===== src/rtl/updown_counter_prog.sv =====
// Programmable up/down counter: runtime limit, clamped step, load, wrap/saturate policy.
// Latency: one clk edge from inputs to q/ovf/udf; at_max/at_zero are combinational on q and lim.
// Backpressure: none; every enabled rising edge is accepted, en=0 holds the count.
module updown_counter_prog #(
  parameter int WIDTH  = 8,
  parameter int SWIDTH = 4
) (
  input  logic              clk,
  input  logic              rst,
  input  logic              i_en,
  input  logic              i_up,
  input  logic [SWIDTH-1:0] i_step,
  input  logic [WIDTH-1:0]  i_lim,
  input  logic              i_sat,
  input  logic              i_load,
  input  logic [WIDTH-1:0]  i_load_val,
  output logic [WIDTH-1:0]  o_q,
  output logic              o_ovf,
  output logic              o_udf,
  output logic              o_at_max,
  output logic              o_at_zero
);

  localparam int W1 = WIDTH + 1;

  logic [WIDTH-1:0] r_q;
  logic             r_ovf;
  logic             r_udf;

  // All arithmetic is carried one bit wider than the count so sums never truncate.
  logic [W1-1:0]    w_q;
  logic [W1-1:0]    w_lim;
  logic [W1-1:0]    w_lim1;
  logic [W1-1:0]    w_step;
  logic [W1-1:0]    w_s;
  logic [W1-1:0]    w_sum;
  logic [WIDTH-1:0] w_up_wrap;
  logic [WIDTH-1:0] w_dn_wrap;
  logic [WIDTH-1:0] w_up_plain;
  logic [WIDTH-1:0] w_dn_plain;
  logic             w_lim_zero;

  logic [WIDTH-1:0] w_nq;
  logic             w_novf;
  logic             w_nudf;

  assign w_q        = {1'b0, r_q};
  assign w_lim      = {1'b0, i_lim};
  assign w_lim1     = w_lim + W1'(1);
  assign w_step     = {{(W1-SWIDTH){1'b0}}, i_step};
  assign w_s        = (w_step < w_lim) ? w_step : w_lim;
  assign w_sum      = w_q + w_s;
  assign w_up_wrap  = WIDTH'(w_sum - w_lim1);
  assign w_dn_wrap  = WIDTH'(w_q + w_lim1 - w_s);
  assign w_up_plain = WIDTH'(w_sum);
  assign w_dn_plain = WIDTH'(w_q - w_s);
  assign w_lim_zero = (i_lim == '0);

  // Next count and event pulses: load beats enable beats hold.
  // With lim=0 the clamped step is 0, yet a non-zero step still counts as a
  // boundary crossing, so lim=0 is forced onto the overflow/underflow path.
  always_comb begin
    w_nq   = r_q;
    w_novf = 1'b0;
    w_nudf = 1'b0;
    if (i_load) begin
      w_nq = (i_load_val > i_lim) ? i_lim : i_load_val;
    end else if (i_en) begin
      if (r_q > i_lim) begin
        // Limit was lowered under the count: pull back into range.
        w_nq   = i_sat ? i_lim : '0;
        w_novf = 1'b1;
      end else if (i_step != '0) begin
        if (i_up) begin
          if ((w_sum > w_lim) || w_lim_zero) begin
            w_nq   = (i_sat || w_lim_zero) ? i_lim : w_up_wrap;
            w_novf = 1'b1;
          end else begin
            w_nq = w_up_plain;
          end
        end else begin
          if ((w_s > w_q) || w_lim_zero) begin
            w_nq   = (i_sat || w_lim_zero) ? '0 : w_dn_wrap;
            w_nudf = 1'b1;
          end else begin
            w_nq = w_dn_plain;
          end
        end
      end
    end
  end

  // Count and pulse registers, cleared asynchronously by active-low reset.
  always_ff @(posedge clk or negedge rst) begin
    if (!rst) begin
      r_q   <= '0;
      r_ovf <= 1'b0;
      r_udf <= 1'b0;
    end else begin
      r_q   <= w_nq;
      r_ovf <= w_novf;
      r_udf <= w_nudf;
    end
  end

  assign o_q       = r_q;
  assign o_ovf     = r_ovf;
  assign o_udf     = r_udf;
  assign o_at_max  = (r_q == i_lim);
  assign o_at_zero = (r_q == '0);

endmodule


===== config.mk =====
export PLATFORM = ihp-sg13g2
export DESIGN_NAME = updown_counter_prog
export DESIGN_NICKNAME = d
export VERILOG_FILES = /design/src/rtl/updown_counter_prog.sv
export SDC_FILE = /design/constraint.sdc
export NUM_CORES = 1
export LEC_CHECK = 0
export BUFFER_PORTS_ARGS = -buffer_cell sg13g2_buf_2
export CAP_MARGIN = 20
export CELL_PAD_IN_SITES_DETAIL_PLACEMENT = 1
export CELL_PAD_IN_SITES_GLOBAL_PLACEMENT = 2
export CORE_MARGIN = 24
export CORE_UTILIZATION = 41
export DETAILED_ROUTE_END_ITERATION = 10
export MAX_ROUTING_LAYER = Metal4
export PLACE_DENSITY = 0.86
export SKIP_LAST_GASP = 1
export SYNTH_ARGS = -nofsm -noshare
export SYNTH_HDL_FRONTEND = slang
export SYNTH_SLANG_ARGS = --single-unit

===== constraint.sdc =====
create_clock -name clk -period 5.1 [get_ports clk]
set_input_delay 1.02 -clock clk [delete_from_list [all_inputs] [get_ports clk]]
set_output_delay 1.02 -clock clk [all_outputs]
set_load 0.01 [all_outputs]

Word-level counts from Yosys, hierarchy flattened:

Cells that the tools add are included.
W data, S select, Z words.

* flip-flop bits (word level): 10
* input bits: 26
* output and inout port bits: 12
* word-level logic and storage cells: 48

* $add $sub $neg: 6
* $lt $le $gt $ge: 5
* equal/unequal tests: 1
* multiplexer cells: 24
* reductions and logical operators: 9

Operators with widths (count)
* $mux W8: 12
* $gt A8 B8 Y1: 3
* $sub A8 B8 Y8: 3
* $logic_not A8 Y1: 2
* $mux W1: 12
* $add A8 B8 Y9: 1
* $gt A9 B8 Y1: 1
* $add A8 B1 Y8 const B: 1
* $add A8 B8 Y8: 1
* $eq A8 B8 Y1: 1
* $lt A4 B8 Y1: 1
* $reduce_bool A4 Y1: 1
* $logic_or A1 B1 Y1: 3
* $reduce_bool A3 Y1: 1
* $reduce_and A2 Y1: 1
* $reduce_bool A2 Y1: 1

Logic depth before layout (Yosys ltp):

Gate-level depths: netlist of the first run.

* depth in word-level cells: 11
* mapped depth: 21

Worst setup path before layout of the first run:

No wires, ideal clock.

* path type: in2reg
* start: input port i_lim[5]
* end: register r_q[2], in the netlist o_q[2]
* library setup time: 0.129 ns
* data arrival time: 3.027 ns
* required time: 4.971 ns
* path slack: 1.943 ns
* stages: 15
* buffers on the path: 3
* path through: buf_8 or4_1 buf_4 o21ai_1 a21o_1 nand4_1 xnor2_1 a221oi_1 nor4_1 or4_1 a22oi_1 buf_4 mux2_1 or3_1 a22oi_1

* longest elaborated chain between the ends: 11
* elaborated cells on any way between the ends: 26

RTL lines
* from (decl): line 13 `input logic [WIDTH-1:0] i_lim,`
* $lt A4 B8 Y1: line 51 `assign w_s = (w_step < w_lim) ? w_step : w_lim;`
* $mux W8: line 51
* $add A8 B8 Y9: line 52 `assign w_sum = w_q + w_s;`
* $sub A8 B8 Y8 or $gt A9 B8 Y1 (tied branches): line 53, 75
* $mux W8 or $logic_or A1 B1 Y1 (tied branches): line 76, 75
* $mux W8: line 75 `if ((w_sum > w_lim) || w_lim_zero) begin`
* $mux W8: line 74 `if (i_up) begin`
* $mux W8: line 73 `end else if (i_step != '0) begin`
* $mux W8: line 69 `if (r_q > i_lim) begin`
* $mux W8: line 68 `end else if (i_en) begin`
* $mux W8: line 66 `if (i_load) begin`
* to (signal assigned): line 100 `r_q <= w_nq;`
* to (decl): line 26 `logic [WIDTH-1:0] r_q;`

Parallel ways exist; a longest one is shown, timed or not. The select of a mux whose other input is x is not followed.
A chain may end at the register's enable or synchronous reset.

Worst setup path after layout of the first run:

* start: input port i_lim[7]
* end: register r_q[2], in the netlist o_q[2]

The elaborated chain is that of the path after synthesis.

==> run_results.csv, run 1 <==
group,metric,value,unit
worst_setup_path,cp_cell_sequence,"buf_2 > nor4_2 > buf_1 > nand2_2 > a221oi_1 > a22oi_1 > a221oi_1 > buf_1 > xnor2_1 > and2_1 > nor4_1 > a22oi_1 > buf_1 > mux2_1 > or3_1 > a22oi_1",
drt,firstDrtPassIters,5,
clock_network,clock-sinks,10,
worst_setup_path,crit_family,"compound AO/OA/AOI/OAI gates",
sta,max_freq,236,MHz
clock_network,cts_root_buf,"buf_8",
logic_synthesis,yosysTopAreaCellShare,7.80,%
logic_synthesis,synth_top_cell_by_area,"o21ai_1",
sta,fin_skew,0.00137,ns
logic_synthesis,synth_comb_area_leader,"simple AND/OR/NAND/NOR gates",
place,gp_congestion,0.636,
clock_network,cts_setup_buffers,0,
worst_setup_path,cp_max_fo,8,
logic_synthesis,synthXorXnorAreaFrac,8.99,%
clock_network,cts_buffers,3,
logic_synthesis,syn-instance-count,734,
logic_synthesis,yosysSeqAreaShare,6.19,%
clock_network,clkTransAtPathRegs,0.03,ns
floorplan,die-height,187,microns
global_route,track_usage,13.4,%
logic_synthesis,synth_area_per_cell,10.8,sq um
flow_run,cap_violations,0,
floorplan,die_x,187,microns
outcome,status,"finished clean",
final_layout,drive_gt1_share,7.28,%
power,ir_drop,0.00185,V
final_layout,antenna_cells,0,
global_route,antenna_found_initial,0,
final_layout,fin_util,42.1,%
clock_network,ctsHoldBuffers,0,
drt,avgRoutedWirePerCell,33.5,microns
place,dp_cells,753,
global_route,gr-total-overflow,0,
sta,maxSlewHeadroom,69.4,%
logic_synthesis,ys_types,35,
place,portBuffers,37,
place,dp_hpwl,21.3,mm
floorplan,core-area,0.0189,sq mm
drt,drt_iter0_markers,392,
floorplan,die_area,0.0349,sq mm
logic_synthesis,yosys_warnings,1,
logic_synthesis,synth_simple_gate_area_share,41.7,%
drt,drcViolationCount,0,
sta,worst_pin_slew,0.768,ns
global_route,grt_pass1_wl,39.1,mm
clock_network,cts_tree,"built",
global_route,grt_max_degree,9,
worst_setup_path,crit_slowest_cell,"a221oi_1",
floorplan,ioPinCount,38,
final_layout,stdcell_count,756,
global_route,grt_pass1_vias,5586,
worst_setup_path,cp.required,5.09,ns
worst_setup_path,slowest_delay,0.53,ns
logic_synthesis,syn_nets,760,
sta,fanout_violations,0,
power,power_density,178,mW/mm^2
sta,hold_viol_final,0,
drt,vias,5561,
worst_setup_path,crit_type,"input pin to register",
clock_network,post_cts_resized,0,
final_layout,area_growth,0.436,%
hold_path,min_path_type,"register to register",
clock_network,cts_buffer_depth,2,
place,placed_area,0.00788,sq mm
floorplan,tap-cell-count,0,
drt,postRouteAntennaNets,0,
worst_setup_path,cp-start-kind,"input pin",
floorplan,row_count,36,
logic_synthesis,synthTopCellsByArea,"o21ai_1 (7.8%), xnor2_1 (7.2%), a221oi_1 (6.8%), dfrbpq_1 (6.2%), nor2_1 (5.8%)",
logic_synthesis,synthesis.area,0.00791,sq mm
floorplan,start_util,41.9,%
logic_synthesis,synth_compound_area_share,27.3,%
final_layout,final_area,0.00795,sq mm
worst_setup_path,critical_path_arrival,4.22,ns
sta,setup_viol,0,
worst_setup_path,cp-end-kind,"register",
final_layout,final_nets,784,
clock_network,htreeDepth,1,
clock_network,clk_latency,0.12,ns
sta,maxSlewViolCount,0,
logic_synthesis,synthFlopType,"dfrbpq_1",
logic_synthesis,muxShareOfSynthArea,3.67,%
sta,holdWs,0.522,ns
sta,setup_tns,0,ns
sta,rsz0062_at_grt,"no",
worst_setup_path,path_buf_inv,4,
drt,vias_per_cell,7.36,
logic_synthesis,ys_seq_elements,10,
power,leakagePower,623,nW
sta,fin_crit,4.23,ns
drt,routed_wl,25.3,mm
sta,post-route-period-util,83.0,%
==> worst min-delay path: cells and delay by family, from the launching register on <==
| family | cells | cell delay (ns) |
|---|---|---|
| DFF | 1 | 0.26 |
| AOI/OAI and AO/OA | 2 | 0.22 |
==> power by group <==
group | internal, mW | total (mW) | switching (mW)
Sequential | 0.147 | 0.177 | 0.0303
Combinational | 0.440 | 1.17 | 0.732
Clock | 0.0432 | 0.0635 | 0.0197
Total | 0.630 | 1.41 | 0.782
==> sequential cells by signal, indices dropped and copies added (netlist names) <==
register	count
o_q	8
o_udf	1
o_ovf	1
==> metal layers <==
layer / global-route usage, % / up-vias / wire length [microns]
Metal1: - / 2696 / -
Metal2: 23.2 / 2686 / 12100
Metal3: 16.2 / 179 / 12300
Metal4: 0.0782 / 0 / 947
Metal5: - / - / 0
==> final cells by class <==
cell class / count / area (sq um)
Clock buffer: 3 / 70.8
Fill cell: 1547 / 10900
Inverter: 35 / 194
Timing Repair Buffer: 91 / 728
Sequential cell: 10 / 490
Multi-Input combinational cell: 617 / 6460
==> cells in the mapped netlist (2+ instances only) <==
master,n
and4_1,8
inv_1,33
nand3_1,36
or3_1,16
buf_2,13
nor3_1,29
nand2_1,57
nand3b_1,8
buf_1,39
o21ai_1,68
buf_8,8
nor2b_1,17
xnor2_1,39
dfrbpq_1,10
buf_4,12
nor2_1,63
or4_1,6
a21o_1,26
a22oi_1,18
nor4_2,3
and2_1,17
or2_1,4
a21oi_2,4
nand2b_1,29
mux2_1,16
inv_2,2
nor4_1,20
a21oi_1,47
a221oi_1,37
xor2_1,10
nor2_2,4
nand4_1,26
and3_1,7
==> placed cells by master, fill, tap and decap left out, types with 33 or more instances in the layout <==
master	n
nor2_1	63
a221oi_1	37
buf_2	37
o21ai_1	68
buf_1	54
xnor2_1	39
a21oi_1	47
nand2_1	57
nand3_1	36
inv_1	33
==> path summary, 6_finish.rpt <==
check	startpoint	endpoint	slack, ns	cells after the start
worst max-delay path	i_lim[7]	o_q[2]	0.87	16
worst min-delay path	o_q[4]	o_q[4]	0.52	2
worst max register to register	o_q[0]	o_q[2]	1.87	14
worst min register to register	o_q[4]	o_q[4]	0.52	2
max in group asynchronous	rst	o_udf	3.72	2
min in group asynchronous	rst	o_q[1]	1.09	1
==> metrics by stage <==
stage / worst slack (ns) / power (mW)
CTS: 0.950 / 1.39
global route: 0.670 / 1.53
global placement: 1.01 / 1.28
floorplan: 1.94 / 1.07
detailed placement: 0.819 / 1.32
finish: 0.867 / 1.41
==> kinds of logic (layout without fill, tap and decap cells) <==
logic type      after synthesis  count (layout)
compound gates              200             200
simple gates                352             352
mux                          16              16
flops                        10              10
buf+inv                     107             129
xor+xnor                     49              49
Note: power is estimated with default switching activity, not from simulation.
==> inputs of run 2 (changes only) <==
Settings changed: ABC_AREA set to 1, CORE_UTILIZATION 41 to 31, PLACE_DENSITY 0.86 to 0.75.
Clock period 5.1 ns to 3.6 ns, I/O delays scaled along.
==> run 2 against run 1 <==
  * Design area fell by 35%
  * Largest power group unchanged
  * Critical path depth rose by 10
  * Global-route usage fell by 4.5 points
  * Combinational power fell by 33%
  * Worst setup slack got worse by 0.57 ns
  * Critical endpoint is now o_q[1]
==> run_results.csv, run 2 <==
group,metric,value,unit
outcome,status,"finished clean",
logic_synthesis,yosysTopAreaCellShare,16.1,%
global_route,grt_pass1_vias,3535,
worst_setup_path,critical_path_arrival,3.35,ns
worst_setup_path,cp-startpoint,"i_lim[7]",
sta,worst_pin_slew,0.409,ns
logic_synthesis,syn-instance-count,493,
final_layout,layout_commonest_cell,"nand2_1",
floorplan,die-height,173,microns
sta,holdWs,0.381,ns
logic_synthesis,syn_nets,519,
place,dp_cells,532,
floorplan,row_count,32,
global_route,grt_pass1_wl,22.9,mm
hold_path,min_from,"o_q[0]",
global_route,metal3_usage,11.0,%
drt,drcViolationCount,0,
drt,routed_wl,14.6,mm
drt,vias,3198,
hold_path,min_path_type,"register to register",
floorplan,die_x,173,microns
final_layout,final_cell_mix,"nand2_1 (108), inv_1 (48), a21oi_1 (48), nor2_1 (43)",
drt,dr_wl_metal3,6.93,mm
drt,postRouteAntennaNets,0,
worst_setup_path,reg2reg_depth,15,
final_layout,stdcell_count,536,
logic_synthesis,yosys_warnings,1,
final_layout,final_nets,564,
final_layout,largest_reg_flops,8,
clock_network,cts_tree,"built",
clock_network,clk_latency,0.17,ns
clock_network,cts_buffers,3,
clock_network,cts_setup_buffers,0,
place,placed_area,0.00513,sq mm
sta,fin_crit,3.30,ns
power,ir_drop,0.00346,V
logic_synthesis,ys_top_cells_by_count,"nand2_1 (108), a21oi_1 (48), inv_1 (48), nor2_1 (43), nand2_2 (38)",
drt,wl_metal4,158,microns
sta,fanout_violations,0,
global_route,grt_util_metal2,15.4,%
place,gp_congestion,0.599,
logic_synthesis,synthFlopType,"dfrbpq_1",
sta,setup_viol,0,
drt,metal2_length,7.52,mm
worst_setup_path,cp_max_fo,8,
worst_setup_path,rr_endpoint,"o_q[4]",
global_route,gr-max-usage-layer,"Metal2",
logic_synthesis,yosysSeqAreaShare,10.1,%
power,leakagePower,575,nW
sta,fin_skew,0.00281,ns
sta,maxSlewHeadroom,83.7,%
sta,post-route-period-util,91.7,%
worst_setup_path,endpoint,"o_q[1]",
final_layout,nFillCells,1263,
global_route,grt_max_degree,9,
clock_network,ctsHoldBuffers,0,
floorplan,ioPinCount,38,
clock_network,htreeDepth,1,
drt,avgRoutedWirePerCell,27.3,microns
floorplan,core-area,0.0151,sq mm
final_layout,drive_gt1_share,19.2,%
worst_setup_path,crit_type,"input pin to register",
final_layout,final_area,0.00518,sq mm
drt,firstDrtPassIters,4,
drt,drt_iter0_markers,132,
worst_setup_path,cp.required,3.65,ns
clock_network,clkTransAtPathRegs,0.04,ns
global_route,use_metal4,0,%
logic_synthesis,synth_top_cell_by_area,"nand2_1",
drt,vias_per_cell,5.97,
logic_synthesis,ys_types,32,
flow_run,cap_violations,0,
clock_network,cts_root_buf,"buf_4",
logic_synthesis,yosysMostFrequentCell,"nand2_1",
global_route,antenna_found_initial,0,
final_layout,antenna_cells,0,
clock_network,cts_buffer_depth,2,
sta,hold_viol_final,0,
floorplan,tap-cell-count,0,
global_route,gr-total-overflow,0,
power,power_density,203,mW/mm^2
place,dp_hpwl,12.5,mm
worst_setup_path,rrSetupSlack,1.19,ns
logic_synthesis,ys_seq_elements,10,
floorplan,die_area,0.0300,sq mm
clock_network,post_cts_resized,0,
worst_setup_path,cp-start-kind,"input pin",
global_route,track_usage,8.97,%
place,portBuffers,37,
clock_network,clock-sinks,10,
sta,maxSlewViolCount,0,
final_layout,area_growth,6.64,%
place,pre_cts_slack,0.122,ns
logic_synthesis,synthTopCellsByArea,"nand2_1 (16%), dfrbpq_1 (10%), a21oi_1 (9.0%), nand2_2 (8.5%), xnor2_1 (7.5%)",
worst_setup_path,timing.rr.start,"o_q[5]",
sta,setup_slack,0.300,ns
sta,max_freq,303,MHz
worst_setup_path,cp-end-kind,"register",
logic_synthesis,synth_area_per_cell,9.86,sq um
logic_synthesis,synthesis.area,0.00486,sq mm
floorplan,start_util,32.2,%
==> run 2: stage by stage <==
step | power [mW] | setup TNS [ns] | utilization, %
3_5_place_dp | 0.993 | 0 | 34.0
6_report | 1.05 | 0 | 34.3
3_3_place_gp | 0.978 | 0 | 34.0
4_1_cts | 1.05 | 0 | 34.3
5_1_grt | 1.16 | -0.0742 | 34.3
2_1_floorplan | 0.799 | 0 | -
==> run 2: worst min path at each step <==
| stage | slack, ns | end | cells after the start |
|---|---|---|---|
| 3_3_place_gp | 0.37 | o_q[2] | 2 |
| 3_5_place_dp | 0.37 | o_q[2] | 2 |
| 2_1_floorplan | 0.34 | o_q[7] | 2 |
| 4_1_cts | 0.39 | o_q[2] | 2 |
| 6_report | 0.38 | o_q[0] | 2 |
| 5_1_grt | 0.41 | o_q[0] | 2 |
==> run 2: layout make-up <==
class                   count  area (sq um)  share of cell area (%)
clock buffers               3          43.5                   0.840
inverters                  56           330                    6.37
multi-input cells         411          3840                    74.2
repair buffers             56           475                    9.17
flip-flops and latches     10           490                    9.45
==> run 2: worst max-delay path, cell delays in order <==
cell and delay [ns]:
buf_2 0.11, nor4_2 0.29, nand3_1 0.18, buf_2 0.13, nand2_2 0.06, nand2_2 0.08
nand2_2 0.06, nand2_2 0.08, nand2_2 0.05, nand2_2 0.11, xnor2_1 0.18, nand4_1 0.16
nor2_1 0.10, nand3b_1 0.10, nor2_1 0.09, nand2_2 0.07, nand2_2 0.04, nand2_2 0.04
nand2_2 0.05, nand2_2 0.13, buf_1 0.16, nand2_1 0.06, nand3_1 0.10, nand2_1 0.07
nand2_2 0.05, a21oi_1 0.07
==> run 2: cell families after synthesis <==
kind of cell              synth area share, %
and+or+nand+nor                          48.7
AOI/OAI and AO/OA                        21.1
buffers and inverters                    10.8
xor gates and xnor gates                 9.26
DFF                                      10.1
==> run 2: routing by layer <==
metal   up-vias  part of all wire, %
Metal4        0                  1.1
Metal5        -                    0
Metal3       20                   47
Metal2     1483                   51
Metal1     1695                    -
==> run 2: report_power, final <==
group	total, mW	internal, mW	switching, mW
registers	0.216	0.184	0.0312
logic	0.779	0.282	0.497
clock network	0.0573	0.0306	0.0262
==> inputs of run 3 (changes only) <==
Settings changed: HOLD_SLACK_MARGIN set to 0.15, PLACE_DENSITY 0.75 to 0.89.
==> run 3 against run 2 <==
  * Critical path depth grew 2
  * Design area grew 0.28%
  * Hold slack gained 0.0085 ns
  * Clock skew grew 0.0031 ns
  * Worst setup slack gained 0.015 ns
  * Register-to-register slack lost 0.11 ns
  * Cell count grew 0.37%
  * Clock-buffer cell count is the same
  * Utilization grew 0.096 points
  * Critical path type unchanged
==> run_results.csv, run 3 (synthesized netlist as in run 2, its figures left out) <==
group,metric,value,unit
clock_network,clock-sinks,10,
power,clkPwrFrac,5.4,%
drt,firstDrtPassIters,4,
drt,dr_wl_metal3,6.46,mm
final_layout,antenna_cells,0,
sta,rsz0062_at_grt,"no",
sta,maxSlewViolCount,0,
final_layout,final-seq-area,490,sq um
power,comb_power_share,74.3,%
worst_setup_path,rr_endpoint,"o_q[0]",
global_route,track_usage,8.83,%
place,gp_congestion,0.615,
sta,hold_viol_final,0,
final_layout,nFillCells,1288,
floorplan,core-area,0.0151,sq mm
final_layout,area_growth,6.94,%
clock_network,cts_tree,"built",
power,ir_drop,0.00237,V
clock_network,clkTransAtPathRegs,0.04,ns
floorplan,die_area,0.0300,sq mm
power,p_switching,572,uW
drt,wl_metal4,725,microns
place,portBuffers,37,
floorplan,row_count,32,
floorplan,start_util,32.2,%
final_layout,multiInputGateArea,0.00384,sq mm
drt,avgRoutedWirePerCell,27.1,microns
clock_network,cts_root_buf,"buf_4",
sta,setup_tns,0,ns
sta,post-route-period-util,91.2,%
clock_network,cts_buffer_depth,2,
worst_setup_path,cp-end-kind,"register",
sta,fin_crit,3.28,ns
power,netSwitchingFraction,53.5,%
sta,fin_skew,0.00593,ns
drt,drcViolationCount,0,
hold_path,hold_end,"o_q[0]",
clock_network,cts_buffers,3,
worst_setup_path,cp_max_fo,8,
drt,routed_wl,14.6,mm
global_route,grt_pass1_wl,22.9,mm
drt,metal2_length,7.41,mm
drt,vias_per_cell,6.18,
clock_network,ctsHoldBuffers,0,
final_layout,drive_gt1_share,19.1,%
sta,fanout_violations,0,
final_layout,layout_commonest_cell,"nand2_1",
final_layout,largest_reg_flops,8,
sta,setup_viol,0,
worst_setup_path,reg2reg_depth,22,
clock_network,htreeDepth,1,
floorplan,tap-cell-count,0,
global_route,gr-total-overflow,0,
floorplan,die_x,173,microns
power,power_density,206,mW/mm^2
drt,vias,3327,
hold_path,min_path_type,"register to register",
hold_path,min_from,"o_q[0]",
final_layout,final_nets,566,
worst_setup_path,cp.required,3.65,ns
worst_setup_path,cp-startpoint,"i_lim[7]",
sta,max_freq,304,MHz
final_layout,final_cell_mix,"nand2_1 (108), inv_1 (48), a21oi_1 (48), nor2_1 (43)",
drt,drt_iter0_markers,181,
sta,holdWs,0.390,ns
floorplan,die-height,173,microns
worst_setup_path,crit_type,"input pin to register",
global_route,grt_max_degree,9,
worst_setup_path,cp-start-kind,"input pin",
floorplan,ioPinCount,38,
sta,worst_pin_slew,0.330,ns
outcome,status,"finished clean",
flow_run,cap_violations,0,
drt,postRouteAntennaNets,0,
power,p_int,497,uW
global_route,grt_pass1_vias,3436,
worst_setup_path,critical_path_arrival,3.34,ns
hold_path,holdPathStages,2,
place,dp_hpwl,12.5,mm
worst_setup_path,rrSetupSlack,1.08,ns
clock_network,clk_latency,0.17,ns
global_route,antenna_found_initial,0,
power,leakagePower,570,nW
power,pwr-share-seq,20.2,%
sta,maxSlewHeadroom,86.8,%
worst_setup_path,timing.rr.start,"o_q[1]",
run 3: changes by cell type in the layout (fill, tap and decap cells not counted), sizes merged:
cell and change:
buf +2
run 3: layout make-up:
class / instances / area share [%]
clock buffers: 3 / 0.838
inverters: 56 / 6.35
multi-input cells: 411 / 74.0
flip-flops and latches: 10 / 9.42
repair buffers: 58 / 9.42
run 3: critical path, stage by stage:
cell      delay (ns)
buf_2           0.11
nor4_2          0.14
buf_2           0.13
buf_1           0.11
nand4_1         0.19
nand3_1         0.14
nand2_2         0.12
inv_1           0.07
nand2_1         0.08
nand2_2         0.07
nor2_1          0.06
inv_1           0.05
nand4_1         0.09
nor2_1          0.13
nand3b_1        0.12
nor2_1          0.10
nand2_2         0.07
nand2_2         0.04
nand2_2         0.04
nand2_2         0.07
nand2_2         0.18
buf_1           0.16
nor2_1          0.08
nor2_1          0.05
nand2_1         0.04
nand2_1         0.07
nand2_1         0.06
a21oi_2         0.05
run 3: timing repair:
action                     CTS  global route
setup buffers                0             5
gates resized for setup      0             0
setup endpoints to repair    0             2
run 3: layer usage:
metal | global-route usage, % | share of wire (%)
Metal5 | - | 0
Metal3 | 10.0 | 44
Metal2 | 16.0 | 51
Metal4 | 0.131 | 5.0
run 3: power groups by stage:
stage          clock network (mW)  registers (mW)  logic (mW)
6_report                   0.0582           0.216       0.796
5_1_grt                    0.0622           0.222       0.884
4_1_cts                    0.0589           0.217       0.788
3_5_place_dp                    0           0.219       0.784
3_3_place_gp                    0           0.218       0.762
2_1_floorplan                   0           0.207       0.592
run 3: worst max-delay path by stage:
| stage | to |
|---|---|
| floorplan | o_q[3] |
| global placement | o_q[0] |
| detailed placement | o_q[0] |
| CTS | o_q[0] |
| global route | o_q[0] |
| finish | o_q[0] |
run 3: per-stage QoR:
stage	cell area, sq um	instances	power, mW	util [%]	worst slack (ns)
after floorplan	4860	493	0.799	-	0.746
after global placement	5120	530	0.980	33.9	0.157
after detailed placement	5120	530	1.00	33.9	0.0768
after CTS	5160	533	1.06	34.2	0.253
after global routing	5200	538	1.17	34.4	0.0203
final	5200	538	1.07	34.4	0.315
